[config.mk]
export PLATFORM = asap7
export DESIGN_NAME = instr_mem_loader
export DESIGN_NICKNAME = d
export VERILOG_FILES = /design/src/rtl/hack_loader_pkg.sv /design/src/rtl/loader_byte_timer.sv /design/src/rtl/instr_mem_loader.sv
export SDC_FILE = /design/constraint.sdc
export NUM_CORES = 1
export LEC_CHECK = 0
export ABC_AREA = 1
export BUFFER_PORTS_ARGS = -buffer_cell BUFx2_ASAP7_75t_R
export CAP_MARGIN = 20
export CORE_UTILIZATION = 56
export CORNER = BC
export DETAILED_ROUTE_END_ITERATION = 8
export PLACE_DENSITY = 0.76
export SLEW_MARGIN = 15
export SYNTH_ARGS = -nofsm -noshare
export SYNTH_HDL_FRONTEND = slang
export SYNTH_SLANG_ARGS = --single-unit
[constraint.sdc]
# times in ps, capacitances in fF
create_clock -name clk -period 506 [get_ports clk]
set_clock_uncertainty 5 [all_clocks]
set_input_delay 126.5 -clock clk [delete_from_list [all_inputs] [get_ports clk]]
set_output_delay 126.5 -clock clk [all_outputs]
set_load 1 [all_outputs]
[src/rtl/hack_loader_pkg.sv]
// Shared constants and state encoding for the Hack instruction-memory loader.
// Optional checksum trailer states are used when LOADER_CHECKSUM_EN is defined.
package hack_loader_pkg;

    localparam int unsigned ADDR_W    = 16;
    localparam int unsigned WORD_W    = 16;
    localparam int unsigned BYTE_W    = 8;
    localparam int unsigned HDR_BYTES = 2;
    localparam int unsigned SUM_BYTES = 2;
    localparam int unsigned LEN_W     = HDR_BYTES * BYTE_W;
    localparam int unsigned SUM_W     = SUM_BYTES * BYTE_W;
    localparam int unsigned STATE_W   = 4;

    typedef logic [STATE_W-1:0] state_t;

    localparam state_t S_IDLE    = 4'd0;
    localparam state_t S_LEN_HI  = 4'd1;
    localparam state_t S_LEN_LO  = 4'd2;
    localparam state_t S_DATA_HI = 4'd3;
    localparam state_t S_DATA_LO = 4'd4;
    localparam state_t S_WRITE   = 4'd5;
    localparam state_t S_DONE    = 4'd6;
    localparam state_t S_ERROR   = 4'd7;
    localparam state_t S_SUM_HI  = 4'd8;
    localparam state_t S_SUM_LO  = 4'd9;

    // States in which a byte may be consumed from the receiver.
    function automatic logic is_rx_state(input state_t s);
        return (s == S_LEN_HI) || (s == S_LEN_LO) || (s == S_DATA_HI) ||
               (s == S_DATA_LO) || (s == S_SUM_HI) || (s == S_SUM_LO);
    endfunction

    // Mid-load states where an idle gap between bytes counts toward timeout.
    function automatic logic is_timed_state(input state_t s);
        return (s == S_LEN_LO) || (s == S_DATA_HI) || (s == S_DATA_LO) ||
               (s == S_SUM_HI) || (s == S_SUM_LO);
    endfunction

    // States from which a start pulse launches a new load.
    function automatic logic is_rest_state(input state_t s);
        return (s == S_IDLE) || (s == S_DONE) || (s == S_ERROR);
    endfunction

endpackage

[src/rtl/loader_byte_timer.sv]
// Idle-gap counter between received bytes; expired_c fires on the cycle whose
// edge would complete TIMEOUT_CYCLES idle cycles (0 disables it).
module loader_byte_timer
    import hack_loader_pkg::*;
#(
    parameter int unsigned TIMEOUT_CYCLES = 1000000
) (
    input  logic clk,
    input  logic reset,
    input  logic clear,
    input  logic enable,
    output logic expired_c
);

    localparam int unsigned CNT_W = 32;

    logic [CNT_W-1:0] count;

    always_ff @(posedge clk or posedge reset) begin
        if (reset) begin
            count <= '0;
        end else if (clear) begin
            count <= '0;
        end else if (enable) begin
            count <= count + CNT_W'(1);
        end
    end

    assign expired_c = (TIMEOUT_CYCLES != 0) && enable &&
                       (count == CNT_W'(TIMEOUT_CYCLES - 1));

endmodule

[src/rtl/instr_mem_loader.sv]
// Boot loader: assembles big-endian words from the UART byte stream into Hack
// instruction RAM while holding the CPU in reset. Macro: LOADER_CHECKSUM_EN.
module instr_mem_loader
    import hack_loader_pkg::*;
#(
    parameter logic [ADDR_W-1:0] BASE_ADDR      = '0,
    parameter int unsigned       MAX_WORDS      = 4001,
    parameter int unsigned       TIMEOUT_CYCLES = 1000000
) (
    input  logic              clk,
    input  logic              reset,
    input  logic              start,
    input  logic [BYTE_W-1:0] rx_data,
    input  logic              rx_valid,
    output logic              rx_ready,
    output logic              mem_we,
    output logic [ADDR_W-1:0] mem_addr,
    output logic [WORD_W-1:0] mem_wdata,
    output logic              cpu_hold,
    output logic              busy,
    output logic              done,
    output logic              error
);

    state_t state;
    state_t state_nx;

    logic [BYTE_W-1:0] len_hi;
    logic [BYTE_W-1:0] data_hi;
    logic [LEN_W-1:0]  len;
    logic [ADDR_W-1:0] addr;
    logic [LEN_W-1:0]  word_cnt;

    logic              accept_c;
    logic              launch_c;
    logic              last_word_c;
    logic              timeout_c;
    logic [LEN_W-1:0]  len_nx_c;
    state_t            after_last_c;

`ifdef LOADER_CHECKSUM_EN
    logic [SUM_W-1:0]  sum;
    logic [BYTE_W-1:0] sum_hi;
    assign after_last_c = S_SUM_HI;
`else
    assign after_last_c = S_DONE;
`endif

    assign accept_c    = rx_valid & rx_ready;
    assign launch_c    = start & is_rest_state(state);
    assign len_nx_c    = {len_hi, rx_data};
    assign last_word_c = (word_cnt + LEN_W'(1)) == len;

    loader_byte_timer #(
        .TIMEOUT_CYCLES(TIMEOUT_CYCLES)
    ) u_timer (
        .clk      (clk),
        .reset    (reset),
        .clear    (~is_timed_state(state) | accept_c),
        .enable   (is_timed_state(state) & ~accept_c),
        .expired_c(timeout_c)
    );

    always_ff @(posedge clk or posedge reset) begin
        if (reset) begin
            state <= S_IDLE;
        end else begin
            state <= state_nx;
        end
    end

    always_comb begin
        state_nx = state;
        case (state)
            S_IDLE, S_DONE, S_ERROR: begin
                if (start) state_nx = S_LEN_HI;
            end
            S_LEN_HI: begin
                if (accept_c) state_nx = S_LEN_LO;
            end
            S_LEN_LO: begin
                if (accept_c) begin
                    if (len_nx_c == '0) begin
                        state_nx = after_last_c;
                    end else if (32'(len_nx_c) > MAX_WORDS) begin
                        state_nx = S_ERROR;
                    end else begin
                        state_nx = S_DATA_HI;
                    end
                end else if (timeout_c) begin
                    state_nx = S_ERROR;
                end
            end
            S_DATA_HI: begin
                if (accept_c)       state_nx = S_DATA_LO;
                else if (timeout_c) state_nx = S_ERROR;
            end
            S_DATA_LO: begin
                if (accept_c)       state_nx = S_WRITE;
                else if (timeout_c) state_nx = S_ERROR;
            end
            S_WRITE: begin
                state_nx = last_word_c ? after_last_c : S_DATA_HI;
            end
`ifdef LOADER_CHECKSUM_EN
            S_SUM_HI: begin
                if (accept_c)       state_nx = S_SUM_LO;
                else if (timeout_c) state_nx = S_ERROR;
            end
            S_SUM_LO: begin
                if (accept_c)       state_nx = ({sum_hi, rx_data} == sum) ? S_DONE : S_ERROR;
                else if (timeout_c) state_nx = S_ERROR;
            end
`endif
            default: state_nx = S_IDLE;
        endcase
    end

    // Byte capture, address/word counters and the write-port payload.
    always_ff @(posedge clk or posedge reset) begin
        if (reset) begin
            len_hi    <= '0;
            data_hi   <= '0;
            len       <= '0;
            addr      <= '0;
            word_cnt  <= '0;
            mem_addr  <= '0;
            mem_wdata <= '0;
`ifdef LOADER_CHECKSUM_EN
            sum       <= '0;
            sum_hi    <= '0;
`endif
        end else if (launch_c) begin
            addr     <= BASE_ADDR;
            word_cnt <= '0;
        end else begin
            case (state)
                S_LEN_HI: if (accept_c) len_hi <= rx_data;
                S_LEN_LO: begin
                    if (accept_c) begin
                        len <= len_nx_c;
`ifdef LOADER_CHECKSUM_EN
                        sum <= SUM_W'(len_nx_c);
`endif
                    end
                end
                S_DATA_HI: if (accept_c) data_hi <= rx_data;
                S_DATA_LO: begin
                    if (accept_c) begin
                        mem_addr  <= addr;
                        mem_wdata <= {data_hi, rx_data};
                    end
                end
                S_WRITE: begin
                    addr     <= addr + ADDR_W'(1);
                    word_cnt <= word_cnt + LEN_W'(1);
`ifdef LOADER_CHECKSUM_EN
                    sum      <= sum + SUM_W'(mem_wdata);
`endif
                end
`ifdef LOADER_CHECKSUM_EN
                S_SUM_HI: if (accept_c) sum_hi <= rx_data;
`endif
                default: ;
            endcase
        end
    end

    // Status outputs registered from the next state so they track it exactly.
    always_ff @(posedge clk or posedge reset) begin
        if (reset) begin
            rx_ready <= 1'b0;
            mem_we   <= 1'b0;
            busy     <= 1'b0;
            done     <= 1'b0;
            error    <= 1'b0;
            cpu_hold <= 1'b1;
        end else begin
            rx_ready <= is_rx_state(state_nx);
            mem_we   <= (state_nx == S_WRITE);
            busy     <= ~is_rest_state(state_nx);
            done     <= (state_nx == S_DONE);
            error    <= (state_nx == S_ERROR);
            cpu_hold <= (state_nx != S_DONE);
        end
    end

endmodule

==> results of run 1 <==
[metal layers]
layer  track usage [%]  vias to the layer above
M1                   -                     2922
M2                23.6                     4232
M5                2.30                        0
M3                20.3                      428
M4                2.35                       70
M6                   0                        0
M7                   0                        -
[registers in the layout, summed over array words and instances (netlist names), 3 cells and up]
register       count
u_timer.count     32
data_hi            8
len               16
mem_wdata         16
word_cnt          16
mem_addr          16
addr              16
len_hi             8
state              3
[worst paths after layout]
kind,from,endpoint,cells past startpoint
worst max-delay path,rx_valid,rx_ready,9
worst min-delay path,word_cnt[15],word_cnt[15],1
worst max register to register,word_cnt[0],rx_ready,11
worst min register to register,word_cnt[15],word_cnt[15],1
max in group asynchronous,reset,word_cnt[9],3
min in group asynchronous,reset,data_hi[3],2
[power groups by stage]
stage / Clock (mW) / Sequential [mW] / Combinational (mW)
after floorplan: 0 / 0.546 / 0.570
after global placement: 0 / 0.561 / 0.637
after detailed placement: 0 / 0.561 / 0.644
after CTS: 0.415 / 0.555 / 0.647
after global routing: 0.429 / 0.561 / 0.679
final: 0.413 / 0.554 / 0.646
[layout make-up]
cell class	instances	area, um^2	share of cell area, %
clock inverters	13	1.72	1.33
tie cells	137	5.99	4.62
inverters	153	6.75	5.20
clock buffers	19	3.72	2.87
repair buffers	53	4.04	3.11
well taps	104	3.03	2.34
flip-flops and latches	137	51.9	40.0
multi-input cells	527	52.6	40.5
[cells in the mapped netlist]
master and number:
INVx1_ASAP7_75t_R 152, DFFASRHQNx1_ASAP7_75t_R 137, NOR2x1_ASAP7_75t_R 116, AO21x1_ASAP7_75t_R 79, NAND2x1_ASAP7_75t_R 73, AND3x1_ASAP7_75t_R 63
OA21x2_ASAP7_75t_R 28, AND2x2_ASAP7_75t_R 27, OAI21x1_ASAP7_75t_R 26, AOI21x1_ASAP7_75t_R 23, BUFx2_ASAP7_75t_R 22, NAND3x1_ASAP7_75t_R 15
AND4x1_ASAP7_75t_R 10, XOR2x2_ASAP7_75t_R 10, NOR3x1_ASAP7_75t_R 9, OR4x1_ASAP7_75t_R 7, AO32x1_ASAP7_75t_R 6, AO22x1_ASAP7_75t_R 5
NAND2x2_ASAP7_75t_R 5, NOR2x2_ASAP7_75t_R 5, OAI22x1_ASAP7_75t_R 4, XNOR2x2_ASAP7_75t_R 3, AND5x1_ASAP7_75t_R 2, BUFx6f_ASAP7_75t_R 2
OR2x2_ASAP7_75t_R 2, OR3x1_ASAP7_75t_R 2, OR5x1_ASAP7_75t_R 2, AND2x4_ASAP7_75t_R 1, AOI221x1_ASAP7_75t_R 1, AOI22x1_ASAP7_75t_R 1
BUFx12f_ASAP7_75t_R 1, BUFx3_ASAP7_75t_R 1, INVx3_ASAP7_75t_R 1, OA211x2_ASAP7_75t_R 1, TIEHIx1_ASAP7_75t_R 1, XOR2x1_ASAP7_75t_R 1
[kinds of logic (layout without fill, tap and decap cells)]
family          Yosys count  in the layout  synth area share, %
compound gates          174            174                 15.8
other cells               1            137               0.0385
flops                   137            137                 45.8
xor+xnor                 14             14                 1.99
buf+inv                 179            238                 7.90
simple gates            339            339                 28.6
[worst max-delay path: stages]
cell                 delay, ps
BUFx2_ASAP7_75t_R           11
AND2x2_ASAP7_75t_R          42
INVx1_ASAP7_75t_R           27
AND2x2_ASAP7_75t_R          45
NAND2x1_ASAP7_75t_R         26
NOR2x1_ASAP7_75t_R          19
NOR3x1_ASAP7_75t_R          16
OAI21x1_ASAP7_75t_R         22
XOR2x2_ASAP7_75t_R          32
==> flow_metrics.env, run 1 <==
export IMPL_cts_buffers=17
export IMPL_post_cts_setup_buffer_count=0
export IMPL_routed_via_count=7652
export IMPL_fmax_ghz=2.95
export IMPL_finalCriticalPeriod_ps=339
export IMPL_worst_setup_hold_path_clk_slew_ps=12
export IMPL_nets=1038
export IMPL_coreArea_um2=199
export IMPL_ctsRootBufferMaster="BUFx4_ASAP7_75t_R"
export IMPL_hold_path_class="flip-flop to flip-flop"
export IMPL_power_combinational_fraction_pct=40.1
export IMPL_layout_worst_path_cycle_share_pct=67.0
export IMPL_power_per_cell_area_nw_per_um2=12400
export IMPL_antenna_diode_count=0
export IMPL_critical_path_peak_fanout=30
export IMPL_dr_wl_m3_um=1070
export IMPL_grt_start_max_net_pins=62
export IMPL_detailedPlacementHpwl_um=1530
export IMPL_crit_arrival_ps=378
export IMPL_setup_violations_final=0
export IMPL_dr_max_layer_used="M5"
export IMPL_floorplan_die_width_um=16.2
export IMPL_place_inst=1111
export IMPL_globalRouteOverflowTotal=0
export IMPL_m4_length_um=192
export IMPL_final_report_hold_violation_count=0
export IMPL_grt_setup_unrepaired="no"
export IMPL_gpl_wtd_cong=0.594
export IMPL_die_y_um=16.2
export IMPL_critPathRequiredTime_ps=545
export IMPL_grt_util_all_layers_pct=9.94
export IMPL_drive_above_1_share_pct=16.4
export IMPL_max_clock_path_buffers=2
export IMPL_drt_pass1_iter_count=4
export IMPL_fp_dieArea_um2=264
export IMPL_critical_path_class="primary input to flip-flop"
export IMPL_placement_cell_area_um2=124
export IMPL_yosys_top_cells_area="DFFASRHQNx1_ASAP7_75t_R 46%, NOR2x1_ASAP7_75t_R 8.9%, AO21x1_ASAP7_75t_R 6.1%, INVx1_ASAP7_75t_R 5.9%, NAND2x1_ASAP7_75t_R 5.6%"
export IMPL_area_growth_syn_to_layout_pct=14.3
export IMPL_power_clock_fraction_pct=25.6
export IMPL_grt_first_pass_wirelength_um=3410
export IMPL_synth_seq_cells=137
export IMPL_synthesis_instances=844
export IMPL_route_detailed_drc=0
export IMPL_fin_tns_setup_ps=0
export IMPL_postCtsResizedCells=0
export IMPL_stdcell_count=1143
export IMPL_finish_utilization_pct=65.1
export IMPL_synthDominantCellAreaShare_pct=45.8
export IMPL_syn_area_per_cell_um2=0.134
export IMPL_syn_area_um2=114
export IMPL_placement_io_buffers=49
export IMPL_crit_path_start_kind="primary input"
export IMPL_synth_distinct_cells=36
export IMPL_finalPower_mw=1.61
export IMPL_stdcell_area_um2=130
export IMPL_fin_ws_ps=167
export IMPL_power_net_switching_mw=0.630
export IMPL_clock_sink_count=137
export IMPL_placement_rows=52
export IMPL_slew_worst_pin_ps=167
export IMPL_yosysSeqAreaShare_pct=45.8
export IMPL_worst_hold_slack_ps=35.1
export IMPL_leakage_nw=61.7
export IMPL_start_util_pct=56.9
export IMPL_setup_slack_at_placement_ps=115
export IMPL_cts_hold_buf=0
export IMPL_max_cap_violations=0
export IMPL_power_share_switching_pct=39.1
export IMPL_peakVddDrop_mv=3.53
export IMPL_maxSlewViolCount=0
export IMPL_postRouteWirelength_um=2080
export IMPL_fillers=1034
export IMPL_status="finished clean"
export IMPL_synth_top_cell_by_area="DFFASRHQNx1_ASAP7_75t_R"
export IMPL_clock_latency_late_sink_ps=64
export IMPL_mostFrequentLayoutCell="INVx1_ASAP7_75t_R"
export IMPL_timing_max_slew_rel_slack_pct=47.7
export IMPL_critPathCaptureType="flip-flop"
export IMPL_number_of_global_route_vias_before_repair=7020
export IMPL_yosys_warnings=1
export IMPL_route_detailed_vias_per_inst=6.69
export IMPL_wl_per_cell_um=1.82
export IMPL_clock_tree_htree_level_count=4
export IMPL_io_pins=50
export IMPL_drt_first_iter_violations=197
export IMPL_cts_tree="done"
export IMPL_mostFrequentLayoutCells="151 x INVx1_ASAP7_75t_R, 137 x DFFASRHQNx1_ASAP7_75t_R, 137 x TIEHIx1_ASAP7_75t_R"
export IMPL_final_antenna_net_count=0
export IMPL_intPower_mw=0.982
export IMPL_seq_pwr_share_pct=34.3
export IMPL_reg2reg_slack_ps=171
export IMPL_m2_length_um=768
(Power assumes the default switching activity.)
==> inputs of run 2 (changes only) <==
PLACE_DENSITY = 0.79   (was 0.76)
clock period = 290 ps   (was 506 ps; I/O delays follow)
==> run 2 against run 1 <==
  * Sequential power grew 73%
  * Via count grew 1.7%
  * First-iteration DRC count shrank 25%
  * Critical path depth up 4
  * Global-route usage up 0.065 points
  * Wire length is 0.67% higher
  * Cell count up 3.0%
  * Flip-flop and latch count unchanged
  * Combinational power increased by 84%
  * Setup slack lost 160 ps
  * Total power increased by 78%
  * Critical path type is now flip-flop to flip-flop
  * Critical endpoint unchanged
  * Highest routed layer unchanged
==> flow_metrics.env, run 2 (synthesis results as in run 1) <==
export IMPL_status="finished clean"
export IMPL_max_clock_path_buffers=2
export IMPL_drt_first_iter_violations=148
export IMPL_fin_ws_ps=4.59
export IMPL_clock_tree_htree_level_count=4
export IMPL_placement_rows=52
export IMPL_start_util_pct=56.9
export IMPL_path_delay_family="simple AND/OR/NAND/NOR gates"
export IMPL_stdcell_count=1177
export IMPL_detailedPlacementHpwl_um=1590
export IMPL_finish_utilization_pct=66.9
export IMPL_mostFrequentLayoutCell="INVx1_ASAP7_75t_R"
export IMPL_flip_flop_count_of_the_largest_register_all_copies_and_words_added=32
export IMPL_routed_via_count=7781
export IMPL_grt_setup_unrepaired="yes"
export IMPL_maxSlewViolCount=0
export IMPL_fmax_ghz=3.50
export IMPL_final_antenna_net_count=0
export IMPL_setup_slack_at_placement_ps=2.72
export IMPL_max_cap_violations=0
export IMPL_final_report_hold_violation_count=0
export IMPL_drt_pass1_iter_count=3
export IMPL_drive_above_1_share_pct=19.3
export IMPL_critical_path_max_stage_delay_ps=49
export IMPL_io_pins=50
export IMPL_critical_path_peak_fanout=7
export IMPL_stdcell_area_um2=133
export IMPL_critical_path_top_cell_by_count="NOR2x1_ASAP7_75t_R"
export IMPL_postRouteWirelength_um=2090
export IMPL_gpl_wtd_cong=0.596
export IMPL_leakage_nw=66.0
export IMPL_crit_path_top_delay_cell="DFFASRHQNx1_ASAP7_75t_R"
export IMPL_crit_arrival_ps=327
export IMPL_worstPathCellList="BUFx3 > NOR3x1 > BUFx3 > AOI21x1 > NOR3x1 > NOR2x1 > NOR2x1 > NAND2x1 > NOR2x1 > NAND2x1 > OAI21x1 > NAND3x1 > XOR2x2"
export IMPL_wl_per_cell_um=1.78
export IMPL_cts_tree="done"
export IMPL_finalCriticalPeriod_ps=285
export IMPL_placement_cell_area_um2=126
export IMPL_route_detailed_drc=0
export IMPL_hold_path_class="primary input to asynchronous set/reset pin"
export IMPL_coreArea_um2=199
export IMPL_grt_util_all_layers_pct=10.0
export IMPL_power_per_cell_area_nw_per_um2=21400
export IMPL_clock_sink_count=137
export IMPL_setup_violations_final=0
export IMPL_critical_path_n_buffers_inverters=2
export IMPL_largest_register="u_timer.count"
export IMPL_globalRouteOverflowTotal=0
export IMPL_layout_worst_path_cycle_share_pct=98.4
export IMPL_route_detailed_vias_per_inst=6.61
export IMPL_ctsRootBufferMaster="BUFx4_ASAP7_75t_R"
export IMPL_grt_start_max_net_pins=44
export IMPL_worst_setup_hold_path_clk_slew_ps=15
export IMPL_cts_buffers=17
export IMPL_peakVddDrop_mv=6.31
export IMPL_placement_io_buffers=49
export IMPL_number_of_global_route_vias_before_repair=7026
export IMPL_place_inst=1134
export IMPL_fp_dieArea_um2=264
export IMPL_fillers=1043
export IMPL_slew_worst_pin_ps=122
export IMPL_critPathCaptureType="flip-flop"
export IMPL_floorplan_die_width_um=16.2
export IMPL_timing_max_slew_rel_slack_pct=61.9
export IMPL_crit_path_start_kind="flip-flop"
export IMPL_antenna_diode_count=0
export IMPL_cts_hold_buf=0
export IMPL_critical_path_class="flip-flop to flip-flop"
export IMPL_mostFrequentLayoutCells="151 x INVx1_ASAP7_75t_R, 137 x DFFASRHQNx1_ASAP7_75t_R, 137 x TIEHIx1_ASAP7_75t_R"
export IMPL_nets=1072
export IMPL_die_y_um=16.2
export IMPL_critPathRequiredTime_ps=332
export IMPL_grt_first_pass_wirelength_um=3440
export IMPL_area_growth_syn_to_layout_pct=17.6
export IMPL_clock_latency_late_sink_ps=64
==> run 2: worst paths after layout <==
check | startpoint | end | slack (ps) | cells past startpoint
worst max-delay path | word_cnt[0] | rx_ready | 5 | 13
worst min-delay path | reset | data_hi[4] | 17 | 2
worst max register to register | word_cnt[0] | rx_ready | 5 | 13
worst min register to register | addr[7] | addr[7] | 34 | 1
max in group asynchronous | reset | state[0] | 174 | 3
min in group clk | rx_data[3] | data_hi[3] | 23 | 2
==> run 2: where the power goes <==
| group | switching, mW | internal, mW |
|---|---|---|
| combinational | 0.646 | 0.539 |
| sequential | 0.138 | 0.819 |
| clock | 0.330 | 0.391 |
==> run 2: what timing repair did <==
item,in CTS,in global routing
pin swaps,1,3
gates resized for setup,0,3
setup buffers,5,6
cloned,0,0
endpoints found under the setup margin,2,5
==> run 2: per-stage QoR <==
step	hold WS [ps]	TNS (ps)	total power, mW
floorplan	33.0	0	1.94
detailed placement	34.5	0	2.14
CTS	19.8	0	2.87
global placement	34.3	0	2.13
global route	16.6	-2.88	2.96
finish	17.2	0	2.86
==> run 2: cell type report <==
| class | count | area (um^2) | share of cell area (%) |
|---|---|---|---|
| sequential | 137 | 51.9 | 38.9 |
| timing repair buffer | 87 | 7.13 | 5.34 |
| clock buffer | 20 | 3.75 | 2.81 |
| tie | 137 | 5.99 | 4.49 |
| inverter | 153 | 6.75 | 5.06 |
| clock inverter | 12 | 2.08 | 1.56 |
| tap | 104 | 3.03 | 2.27 |
| multi-input combinational | 527 | 52.8 | 39.6 |
==> run 2: routing by layer <==
metal  wire [um]  vias up  GRT usage, %
M7             0        -             0
M6             0        0             0
M5            47        0          2.40
M4           197       57          2.20
M3          1060      426          20.2
M2           785     4309          24.2
M1             -     2989             -
